--- src/rtl/McoiDisplayPkg.sv ---
// Shared display types: clock/reset bundle, LED frame layout, lamp-test FSM
// states and the tlc5920 driver word.
package McoiDisplayPkg;

  localparam int unsigned c_rows   = 4;
  localparam int unsigned c_states = 2;
  localparam int unsigned c_cols   = 16;

  // Clock plus synchronous active-high reset
  typedef struct packed {
    logic clk;
    logic reset;
  } ckrs_t;

  // Frame indexed [row][state][column]
  typedef logic [c_rows-1:0][c_states-1:0][c_cols-1:0] led_frame_t;

  typedef enum logic {
    s_LampTest = 1'b0,
    s_Normal   = 1'b1
  } lamp_fsm_t;

  // One serial word as shifted into the tlc5920 column driver
  typedef struct packed {
    logic [c_cols/2-1:0] data;
    logic [2:0]          addr;
    logic                latch;
    logic                blank_n;
  } tlc5920_t;

endpackage

--- src/rtl/led_blink_gen.sv ---
// Blink divider: counts 0..g_blink_div-1 and toggles Phase_o on every wrap.
// Ports: ClkRs_ix (clock + sync reset), Phase_o (registered blink phase).
module led_blink_gen
  import McoiDisplayPkg::*;
#(
  parameter int unsigned g_blink_div = 50_000_000
) (
  input  ckrs_t ClkRs_ix,
  output logic  Phase_o
);

  localparam int unsigned cnt_w = $clog2(g_blink_div);
  localparam logic [cnt_w-1:0] cnt_last = cnt_w'(g_blink_div - 1);

  logic [cnt_w-1:0] cnt;

  // Half-period counter and phase toggle
  always_ff @(posedge ClkRs_ix.clk) begin
    if (ClkRs_ix.reset) begin
      cnt     <= '0;
      Phase_o <= 1'b0;
    end else if (cnt == cnt_last) begin
      cnt     <= '0;
      Phase_o <= ~Phase_o;
    end else begin
      cnt <= cnt + cnt_w'(1);
    end
  end

endmodule

--- src/rtl/led_frame_composer.sv ---
// Double-buffered LED frame composer with blink mask and lamp test.
// Ports: ClkRs_ix clock/sync reset; Wr_i/WrAddr_ib3/WrData_ib16/WrBlink_i
// write one shadow word (data or blink mask); Commit_i copies shadow to
// active; LampTest_i (re)starts the lamp test; Ack_o write acknowledge;
// ledData_ob composed frame; BlinkPhase_o blink phase; LampTestActive_o
// flags lamp-test frames on ledData_ob.
module led_frame_composer
  import McoiDisplayPkg::*;
#(
  parameter int unsigned g_blink_div       = 50_000_000,
  parameter int unsigned g_lamptest_cycles = 100_000_000
) (
  input  ckrs_t       ClkRs_ix,
  input  logic        Wr_i,
  input  logic [2:0]  WrAddr_ib3,
  input  logic [15:0] WrData_ib16,
  input  logic        WrBlink_i,
  input  logic        Commit_i,
  input  logic        LampTest_i,
  output logic        Ack_o,
  output led_frame_t  ledData_ob,
  output logic        BlinkPhase_o,
  output logic        LampTestActive_o
);

  localparam int unsigned lt_w = $clog2(g_lamptest_cycles + 1);
  localparam logic [lt_w-1:0] lt_reload = lt_w'(g_lamptest_cycles - 1);
  localparam int unsigned frame_w = $bits(led_frame_t);

  led_frame_t      shadow_data, shadow_blink;
  led_frame_t      active_data, active_blink;
  lamp_fsm_t       state_q, state_d;
  logic [lt_w-1:0] lt_cnt_q, lt_cnt_d;
  logic [1:0]      wr_row;
  logic            wr_state;

  assign wr_row   = WrAddr_ib3[2:1];
  assign wr_state = WrAddr_ib3[0];

  led_blink_gen #(
    .g_blink_div (g_blink_div)
  ) u_blink (
    .ClkRs_ix (ClkRs_ix),
    .Phase_o  (BlinkPhase_o)
  );

  // Shadow/active buffers; commit reads the pre-write shadow at the same edge
  always_ff @(posedge ClkRs_ix.clk) begin
    if (ClkRs_ix.reset) begin
      shadow_data  <= '0;
      shadow_blink <= '0;
      active_data  <= '0;
      active_blink <= '0;
    end else begin
      if (Commit_i) begin
        active_data  <= shadow_data;
        active_blink <= shadow_blink;
      end
      if (Wr_i) begin
        if (WrBlink_i) shadow_blink[wr_row][wr_state] <= WrData_ib16;
        else           shadow_data[wr_row][wr_state]  <= WrData_ib16;
      end
    end
  end

  // Lamp-test FSM state register
  always_ff @(posedge ClkRs_ix.clk) begin
    if (ClkRs_ix.reset) begin
      state_q  <= s_LampTest;
      lt_cnt_q <= lt_reload;
    end else begin
      state_q  <= state_d;
      lt_cnt_q <= lt_cnt_d;
    end
  end

  // Lamp-test FSM next state; a request during the test restarts it
  always_comb begin
    state_d  = state_q;
    lt_cnt_d = lt_cnt_q;
    case (state_q)
      s_LampTest: begin
        if (LampTest_i)              lt_cnt_d = lt_reload;
        else if (lt_cnt_q == '0)     state_d  = s_Normal;
        else                         lt_cnt_d = lt_cnt_q - lt_w'(1);
      end
      s_Normal: begin
        if (LampTest_i) begin
          state_d  = s_LampTest;
          lt_cnt_d = lt_reload;
        end
      end
    endcase
  end

  // Registered outputs; LampTestActive_o tracks the frame being shown
  always_ff @(posedge ClkRs_ix.clk) begin
    if (ClkRs_ix.reset) begin
      Ack_o            <= 1'b0;
      ledData_ob       <= '0;
      LampTestActive_o <= 1'b1;
    end else begin
      Ack_o            <= Wr_i;
      LampTestActive_o <= (state_q == s_LampTest);
      if (state_q == s_LampTest) ledData_ob <= '1;
      else ledData_ob <= active_data & ~(active_blink & {frame_w{BlinkPhase_o}});
    end
  end

endmodule

--- config.mk ---
export PLATFORM = asap7
export DESIGN_NAME = led_frame_composer
export DESIGN_NICKNAME = d
export VERILOG_FILES = /design/src/rtl/McoiDisplayPkg.sv /design/src/rtl/led_blink_gen.sv /design/src/rtl/led_frame_composer.sv
export SDC_FILE = /design/constraint.sdc
export NUM_CORES = 1
export LEC_CHECK = 0
export BUFFER_PORTS_ARGS = -buffer_cell BUFx4_ASAP7_75t_R
export CORE_MARGIN = 2
export CORE_UTILIZATION = 50
export CORNER = TC
export CTS_CLUSTER_SIZE = 24
export DETAILED_ROUTE_END_ITERATION = 10
export PLACE_DENSITY_LB_ADDON = 0.08
export SYNTH_ARGS = -nofsm -noshare
export SYNTH_HDL_FRONTEND = slang
export SYNTH_HIERARCHICAL = 1
export SYNTH_MINIMUM_KEEP_SIZE = 0
export SYNTH_SLANG_ARGS = --single-unit
--- constraint.sdc ---
# times in ps, capacitances in fF
create_clock -name ClkRs_ix -period 730 [get_ports ClkRs_ix]
set_input_delay 109.5 -clock ClkRs_ix [delete_from_list [all_inputs] [get_ports ClkRs_ix]]
set_output_delay 109.5 -clock ClkRs_ix [all_outputs]
set_load 2 [all_outputs]
==> results of run 1 <==
## layout make-up
| class | count | area (sq um) |
|---|---|---|
| well taps | 258 | 7.523 |
| multi-input cells | 1511 | 154.6 |
| inverters | 419 | 18.40 |
| fillers | 4010 | 304.0 |
| clock inverters | 559 | 25.91 |
| repair buffers | 176 | 18.06 |
| clock buffers | 181 | 46.16 |
| flip-flops and latches | 697 | 203.2 |
## cell usage in the layout (no fill, tap or decap), types with 2 or more instances in the layout
cell	n
INVx5	5
AOI21x1	132
AND5x2	2
BUFx6f	3
BUFx5	4
AND3x2	5
AO22x2	2
BUFx16f	98
BUFx4	154
INVx1	946
AND5x1	2
INVx4	9
AO21x1	143
OR2x2	7
NAND3x1	4
INVx3	16
XNOR2x2	2
BUFx10	12
NAND2x1	542
DFFHQNx1	697
BUFx4f	7
OR4x2	3
BUFx3	18
XOR2x2	6
OR5x1	3
OA21x2	8
AND3x1	25
OA211x2	517
OR3x1	29
BUFx8	48
BUFx2	7
OR4x1	16
AO32x1	4
AND4x2	2
NOR2x1	6
OAI21x1	15
AND2x2	14
BUFx24	5
AND4x1	13
## state kept, by name, indices dropped and copies added, names as in the netlist
signal and count:
active_blink 128, active_data 128, ledData_ob 128, shadow_blink 128
shadow_data 128, lt_cnt_q 27, u_blink/cnt 26, Ack_o 1
LampTestActive_o 1, state_q 1, u_blink/Phase_o 1
## logic make-up after synthesis
| logic type | synth area share [%] |
|---|---|
| buf+inv | 9.057 |
| simple gates | 15.51 |
| compound gates | 23.45 |
| xor+xnor | 0.3261 |
| flops | 51.66 |
## routing by layer
metal  track usage (%)  part of all wire, %
M5               9.701                  7.2
M2               17.45                   35
M4               8.820                   14
M7             0.08607                0.072
M6             0.04700                0.048
M3               13.96                   44
## per-stage QoR
step | TNS (ps) | power (mW) | cell area [sq um] | std cells | hold WS [ps]
after CTS | 0 | 5.547 | 473.9 | 3801 | -20.86
after detailed placement | -331275 | 3.213 | 402.0 | 3065 | -5.291
after global placement | -331275 | 3.213 | 402.0 | 3065 | -5.291
after global routing | 0 | 5.753 | 473.9 | 3801 | -23.23
final | 0 | 5.527 | 473.9 | 3801 | -22.08
after floorplan | 0 | 3.187 | 393.4 | 2862 | 13.13
## worst register-to-register path, stage by stage (launching register included)
cell and delay [ps]:
DFFHQNx1 73, AND5x2 54, AND5x2 47, AO31x2 74, NAND2x2 24, BUFx8 32, BUFx8 24, BUFx8 29
INVx4 8, AO221x2 30
## worst paths after layout
check | start | endpoint | slack, ps | cells past startpoint
worst max-delay path | ClkRs_ix[0] | lt_cnt_q[8] | 131 | 14
worst min-delay path | ClkRs_ix[0] | ledData_ob[73] | -22 | 4
worst max register to register | lt_cnt_q[0] | lt_cnt_q[10] | 325 | 9
worst min register to register | lt_cnt_q[24] | lt_cnt_q[24] | 50 | 1
## power by group
group | switching (mW) | internal (mW) | leakage [nW]
combinational | 0.294 | 0.301 | 99.9
sequential | 0.158 | 1.83 | 156
clock | 1.29 | 1.65 | 174
==> impl_results.md, run 1 <==
- Distinct cell type count after synthesis: 39
- Final HPWL DP: around 4200 microns
- Die H: roughly 32 microns
- Routed vias/inst: between 7 and 8
- CP Buf/Inv Count: 9
- Share of the synthesized area in the top cell type: just over 50%
- CP max-delay cell: BUFx8
- Commonest cells in the netlist: DFFHQNx1 (697), NAND2x1 (542), OA211x2 (517)
- Final hold vios: roughly 130
- # nets final: around 3500
- Yosys reg bits: 697
- Worst min path class: clk -> reg
- CTS tree: done
- Share of cells above drive strength 1: between 20% and 30%
- Routed wl M3: about 3600 microns
- N_diodes: 0
- Largest cells by area after synthesis: DFFHQNx1 (52%), OA211x2 (15%), NAND2x1 (12%)
- Antenna-violating nets left: 0
- Outcome: finished, violations left
- WL M2: about 3000 microns
- Area Overhead vs Synth: 20.44%
- DRC viols: 0
- Leading area contributor after synthesis: DFFHQNx1
- Initial Util: between 50% and 60%
- Site row count: between 100 and 150
- GRT Util Overall: around 10%
- Global-route wire length before repair: ~13000 microns
- Static leakage: 429.9 nW
- Post-CTS setup repair buffer count: 0
- Clock latency on the worst-skew pair: a little under 100 ps
- I/O Buffers: around 150
- Clock-pin transition on the worst setup and hold timing paths: about 20 ps
- # hold bufs at CTS: 0
- Max stage delay on crit path: between 30 and 40 ps
- CP required: 808 ps
- GPL Wtd Cong: 0.5344
- Die width: 32.05 microns
- Gate Count Post-Synth: roughly 2900
- M4 wire length: ~1200 microns
- Most frequent cell after synthesis: DFFHQNx1
- MaxCap Viol Count: 0
- Crit Path Category: clk -> reg
- Setup crit end kind: register
- Vias in the first global route: ~33000
- Final setup fails: 0
- Arr. time, crit path: roughly 680 ps
- Top FF cell, synth: DFFHQNx1
- Mean Syn Cell Area: 0.1375 sq um
- Syn nets: about 2900
- Largest net degree at the start of global routing: about 140
- DR iter-0 viols: just under 700
- RSZ-0062 raised after global routing: no
- Avg WL per Cell: approximately 2.2 microns
- Cell family with most CP delay: buffers and inverters
- Worst setup margin: roughly 130 ps
- Drt total wl: 8353 microns
- Slew Viols, Final: 64
- Failing checks: negative hold slack, max-slew violations
- GR Overflow Total: 0
- Final Skew: between 10 and 15 ps
- Startpoint Class: clock port
- IO Pins: approximately 160
- Place WS: -682.5 ps
- Worst Max-Slew Pin Slew: about 340 ps
- Pwr dens: between 10000 and 15000 nW/um^2
- DR pass1 iterations: 4
- Die area: ~1000 sq um
- DR vias: between 20000 and 30000
- Worst Path Max Fanout: 8
- CP most frequent cell: BUFx8
- Final core utilization: 60.92%
- Hold slack final: -22.08 ps
- Register area share after synthesis: about half
- Core area: between 700 and 800 sq um
- Asr flop ratio synth: 0%
- Post-CTS sizing: 0
- Slew HR: -6.872%
- Cell Area, Synth: around 390 sq um
- CP cell instances: BUFx8 -> BUFx8 -> BUFx16f -> NOR2x1 -> BUFx8 -> BUFx8 -> NAND2x1 -> BUFx8 -> BUFx8 -> NOR2x1 -> AO21x1 -> BUFx8 -> BUFx8 -> AO21x1
- Number of synthesis warnings: 33
- Max VDD drop: a little over 0.005 V
Power figures use the tool's default switching activity.
==> run 2: changes to the inputs <==
==> constraint.sdc (replaced) <==
# times in ps, capacitances in fF
create_clock -name ClkRs_ix -period 500 [get_ports ClkRs_ix]
set_input_delay 75 -clock ClkRs_ix [delete_from_list [all_inputs] [get_ports ClkRs_ix]]
set_output_delay 75 -clock ClkRs_ix [all_outputs]
set_load 2 [all_outputs]
==> impl_results.md, run 2 (synthesized netlist as in run 1, its figures left out) <==
- I/O Buffers: 154 (unchanged)
- Worst Path Max Fanout: 8 (unchanged)
- Non-Filler Instances: 3816 (+0.39%)
- Die width: 32.05 microns (unchanged)
- Global-route wire length before repair: 13160 microns (+1.4%)
- Area of the multi-input gates: 154.6 sq um (unchanged)
- Setup crit end kind: register
- DR pass1 iterations: 4 (unchanged)
- Initial Util: 50.58% (unchanged)
- Startpoint Class: clock port
- Clock-pin transition on the worst setup and hold timing paths: 25 ps (+4 ps)
- Final hold vios: 128 (unchanged)
- DR iter-0 viols: 861 (+27%)
- Leading cell types in the layout, fill and taps excluded: INVx1 (952), DFFHQNx1 (697), NAND2x1 (542)
- Core area: 777.9 sq um (unchanged)
- Final HPWL DP: 4302 microns (+2.7%)
- Post-CTS sizing: 0 (unchanged)
- M4 wire length: 1171 microns (+1.2%)
- GR Overflow Total: 0 (unchanged)
- Die area: 1027 sq um (unchanged)
- Static leakage: 432.8 nW (+0.68%)
- Max VDD drop: 0.008163 V (+61%)
- M4 usage: 9.001% (+0.18 points)
- Failing checks: negative hold slack
- Post-CTS setup repair buffer count: 0 (unchanged)
- Crit Path Category: clk -> reg
- DR vias: 28160 (+0.12%)
- Antenna-violating nets left: 0 (unchanged)
- Share of cells above drive strength 1: 27.32% (+0.14 points)
- Worst min path class: clk -> reg
- Avg WL per Cell: 2.213 microns (+0.72%)
- GRT M3 Usage: 14.58% (+0.62 points)
- MaxCap Viol Count: 0 (unchanged)
- GRT Util Overall: 9.928% (+0.16 points)
- Final setup fails: 0 (unchanged)
- CTS tree: done
- Arr. time, crit path: 562 ps (-115 ps)
- N_diodes: 0 (unchanged)
- IO Pins: 156 (unchanged)
- Reg area: 203.2 sq um (unchanged)
- Drt total wl: 8446 microns (+1.1%)
- DRC viols: 0 (unchanged)
- Finished layout cell area: 475.9 sq um (+0.42%)
- M2 usage: 17.43% (-0.025 points)
- Routed vias/inst: 7.380 (-0.27%)
- Final Skew: 10.27 ps (+0.1225 ps)
- Die H: 32.05 microns (unchanged)
- WL M2: 2943 microns (about the same)
- Area Overhead vs Synth: 20.95%
- Fillcell total: 4116 (+2.6%)
- RSZ-0062 raised after global routing: no
- Hold slack final: -22.52 ps (-0.4428 ps)
- Routed wl M3: 3734 microns (+2.5%)
- GPL Wtd Cong: 0.5278 (-1.2%)
- Site row count: 103 (unchanged)
- GRT busiest layer: M2
- Slew Viols, Final: 0 (-100%)
- Vias in the first global route: 33440 (+0.86%)
- Pwr dens: 17030 nW/um^2 (+46%)
- Outcome: finished, violations left
- Largest net degree at the start of global routing: 115 (-18%)
- Clock latency on the worst-skew pair: 96 ps (about the same)
- Most common cell after layout, fill and taps aside: INVx1
- # nets final: 3511 (+0.20%)
- CP required: 579 ps (-229 ps)
- Placed cells: 3072 (+0.23%)
- Final setup TNS: 0 ps (unchanged)
- Cell Area, Placed: 402.9 sq um (+0.22%)
- # hold bufs at CTS: 0 (unchanged)
- Worst Max-Slew Pin Slew: 272.7 ps (-69.28 ps)
- Slew HR: 14.78% (+22 points)
[run 2: changes by cell type in the layout (fill, tap and decap cells not counted), moves of 2 or more]
cell    change
BUFx6f      +3
INVx1       +6
BUFx2       +2
INVx3       -4
INVx8       +2
BUFx3       +3
[run 2: final cells by class]
type	instances	share of cell area (%)
timing repair buffer	183	3.986
tap	258	1.581
sequential	697	42.71
clock buffer	183	9.771
clock inverter	565	5.607
multi-input combinational	1511	32.48
inverter	419	3.867
[run 2: critical path: stages]
cell,delay [ps]
BUFx8,24
BUFx8,38
BUFx16f,29
NOR2x1,11
BUFx8,23
BUFx8,23
NAND2x1,10
BUFx8,29
BUFx8,26
NOR2x1,10
AO21x1,17
BUFx8,24
BUFx8,21
AO21x1,17
[run 2: power by group]
group | internal, mW | switching [mW]
clock | 2.43 | 1.90
sequential | 2.67 | 0.230
combinational | 0.438 | 0.432
total | 5.54 | 2.56
[run 2: routing by layer]
layer,share of wire [%],vias up
M3,44,2095
M2,35,14510
M5,7.0,7
M4,14,786
M6,0.036,0
M7,0,-
M1,-,10760
[run 2: worst paths after layout]
| check | startpoint | end | slack, ps | depth (start not counted) |
|---|---|---|---|---|
| setup / recovery | ClkRs_ix[0] | lt_cnt_q[8] | 17 | 14 |
| hold / removal | ClkRs_ix[0] | ledData_ob[105] | -23 | 4 |
| setup reg to reg | lt_cnt_q[2] | lt_cnt_q[17] | 107 | 8 |
| hold reg to reg | lt_cnt_q[24] | lt_cnt_q[24] | 50 | 1 |
[run 2: metrics by stage]
| stage | util [%] | setup WS (ps) | hold slack [ps] | power, mW |
|---|---|---|---|---|
| 2_1_floorplan | - | 69.04 | 13.13 | 4.652 |
| 3_3_place_gp | 51.80 | -797.5 | -5.291 | 4.692 |
| 3_5_place_dp | 51.80 | -797.5 | -5.291 | 4.692 |
| 4_1_cts | 61.17 | 19.68 | -19.90 | 8.137 |
| 5_1_grt | 61.17 | 12.16 | -22.03 | 8.446 |
| 6_report | 61.17 | 17.00 | -22.52 | 8.106 |
==> run 3: changes to the inputs <==
==> constraint.sdc (replaced) <==
# times in ps, capacitances in fF
create_clock -name ClkRs_ix -period 544 [get_ports ClkRs_ix]
set_input_delay 81.6 -clock ClkRs_ix [delete_from_list [all_inputs] [get_ports ClkRs_ix]]
set_output_delay 81.6 -clock ClkRs_ix [all_outputs]
set_load 2 [all_outputs]
==> impl_results.md, run 3 (synthesized netlist as in run 1, its figures left out) <==
- DR iter-0 viols: 788 (-8.5%)
- Final core utilization: 61.05% (-0.13 points)
- Setup crit end kind: register
- Clock latency on the worst-skew pair: 98 ps (+2 ps)
- Startpoint Class: clock port
- Avg WL per Cell: 2.203 microns (-0.46%)
- Combinational Power Share: 10.8% (about the same)
- IO Pins: 156 (unchanged)
- Die H: 32.05 microns (unchanged)
- I/O Buffers: 154 (unchanged)
- N_diodes: 0 (unchanged)
- CP required: 622 ps (+43 ps)
- Most common cell after layout, fill and taps aside: INVx1
- Seq pwr share: 36.0% (+0.2 points)
- Leading cell types in the layout, fill and taps excluded: INVx1 (953), DFFHQNx1 (697), NAND2x1 (542)
- Pwr dens: 15610 nW/um^2 (-8.4%)
- Place WS: -775.5 ps (+22.00 ps)
- DR pass1 iterations: 4 (unchanged)
- Drt total wl: 8387 microns (-0.70%)
- Final HPWL DP: 4334 microns (+0.75%)
- Slew HR: 11.41% (-3.4 points)
- Hold slack final: -22.73 ps (-0.2107 ps)
- Global-route wire length before repair: 13000 microns (-1.2%)
- # nets final: 3508 (-0.085%)
- Final hold vios: 128 (unchanged)
- NetSw: 2.335 mW (-9.0%)
- Static leakage: 431.0 nW (-0.42%)
- GPL Wtd Cong: 0.5341 (+1.2%)
- RSZ-0062 raised after global routing: no
- Final Skew: 10.42 ps (+0.1474 ps)
- Final setup fails: 0 (unchanged)
- Initial Util: 50.58% (unchanged)
- GRT Util Overall: 9.816% (-0.11 points)
- Crit Path Category: clk -> reg
- MaxCap Viol Count: 0 (unchanged)
- Die width: 32.05 microns (unchanged)
- Vias in the first global route: 33440 (+0.018%)
- Post-CTS sizing: 0 (unchanged)
- CTS tree: done
- Die area: 1027 sq um (unchanged)
- DR vias: 28100 (-0.23%)
- Arr. time, crit path: 586 ps (+25 ps)
- Worst setup margin: 35.51 ps (+18.51 ps)
- Worst min path class: clk -> reg
- Worst Path Max Fanout: 8 (unchanged)
- Clock-pin transition on the worst setup and hold timing paths: 20 ps (-5 ps)
- Failing checks: negative hold slack
- Core area: 777.9 sq um (unchanged)
- Sw Ratio: 31.50% (-0.14 points)
- Area Overhead vs Synth: 20.70%
- P_int: 5.077 mW (-8.4%)
- Antenna-violating nets left: 0 (unchanged)
- Final setup TNS: 0 ps (unchanged)
- GR Overflow Total: 0 (unchanged)
- DRC viols: 0 (unchanged)
- # hold bufs at CTS: 0 (unchanged)
- Largest net degree at the start of global routing: 97 (-16%)
- Routed vias/inst: 7.380 (about the same)
- Max VDD drop: 0.007798 V (-4.5%)
- Post-CTS setup repair buffer count: 0 (unchanged)
- Worst Max-Slew Pin Slew: 283.5 ps (+10.77 ps)
- Share of cells above drive strength 1: 27.11% (-0.21 points)
- Slew Viols, Final: 0 (unchanged)
- Outcome: finished, violations left
- Site row count: 103 (unchanged)
- Power share of the clock group: 53.2% (-0.3 points)
- Reg2reg setup slack: 137 ps (+30 ps)
-- run 3: changes by cell type in the layout (fill, tap and decap cells not counted), sizes merged --
| cell | change |
|---|---|
| BUF | -2 |
| CKINVDC | +1 |
| INV | -8 |
-- run 3: power groups by stage --
stage / logic (mW) / clock network (mW) / registers [mW]
after floorplan: 0.478 / 1.10 / 2.70
after global placement: 0.805 / 0.779 / 2.73
after detailed placement: 0.804 / 0.779 / 2.73
after CTS: 0.813 / 3.95 / 2.67
after global routing: 0.852 / 4.17 / 2.69
final: 0.801 / 3.95 / 2.67
-- run 3: worst max-delay path: stages --
cell and delay, ps:
BUFx8 24, BUFx8 36, BUFx16f 29, NOR2x1 11
BUFx8 24, BUFx8 23, NAND2x1 11, BUFx8 29
BUFx8 26, NOR2x1 11, AO21x1 18, BUFx8 24
BUFx8 21, AO21x1 18
-- run 3: path summary, 6_finish.rpt --
kind / start / cells after the start / end
setup reg to reg: lt_cnt_q[0] / 9 / lt_cnt_q[10]
setup / recovery: ClkRs_ix[0] / 14 / lt_cnt_q[8]
hold reg to reg: lt_cnt_q[24] / 1 / lt_cnt_q[24]
hold / removal: ClkRs_ix[0] / 4 / ledData_ob[21]
-- run 3: final cells by class --
type | instances | area [sq um]
multi-input combinational | 1511 | 154.6
tap | 258 | 7.523
timing repair buffer | 181 | 18.74
fill | 4060 | 303.0
clock inverter | 558 | 26.14
inverter | 419 | 18.40
clock buffer | 183 | 46.26
sequential | 697 | 203.2
-- run 3: through the flow --
stage / std cells / hold WS [ps] / instance area (sq um) / power (mW)
after floorplan: 2862 / 13.13 / 393.4 / 4.276
after global placement: 3070 / -5.291 / 402.7 / 4.314
after detailed placement: 3070 / -5.291 / 402.7 / 4.314
after CTS: 3807 / -22.46 / 474.9 / 7.437
after global routing: 3807 / -22.90 / 474.9 / 7.711
final: 3807 / -22.73 / 474.9 / 7.413
-- run 3: per-layer routing --
metal	global-route usage, %	vias up	wire length [microns]	part of all wire [%]
M7	0.04841	-	4	0.048
M6	0.01175	2	1	0.012
M5	9.379	4	567	6.8
M4	8.783	736	1137	14
M3	14.75	2122	3768	45
M2	17.13	14480	2907	35
M1	-	10750	-	-
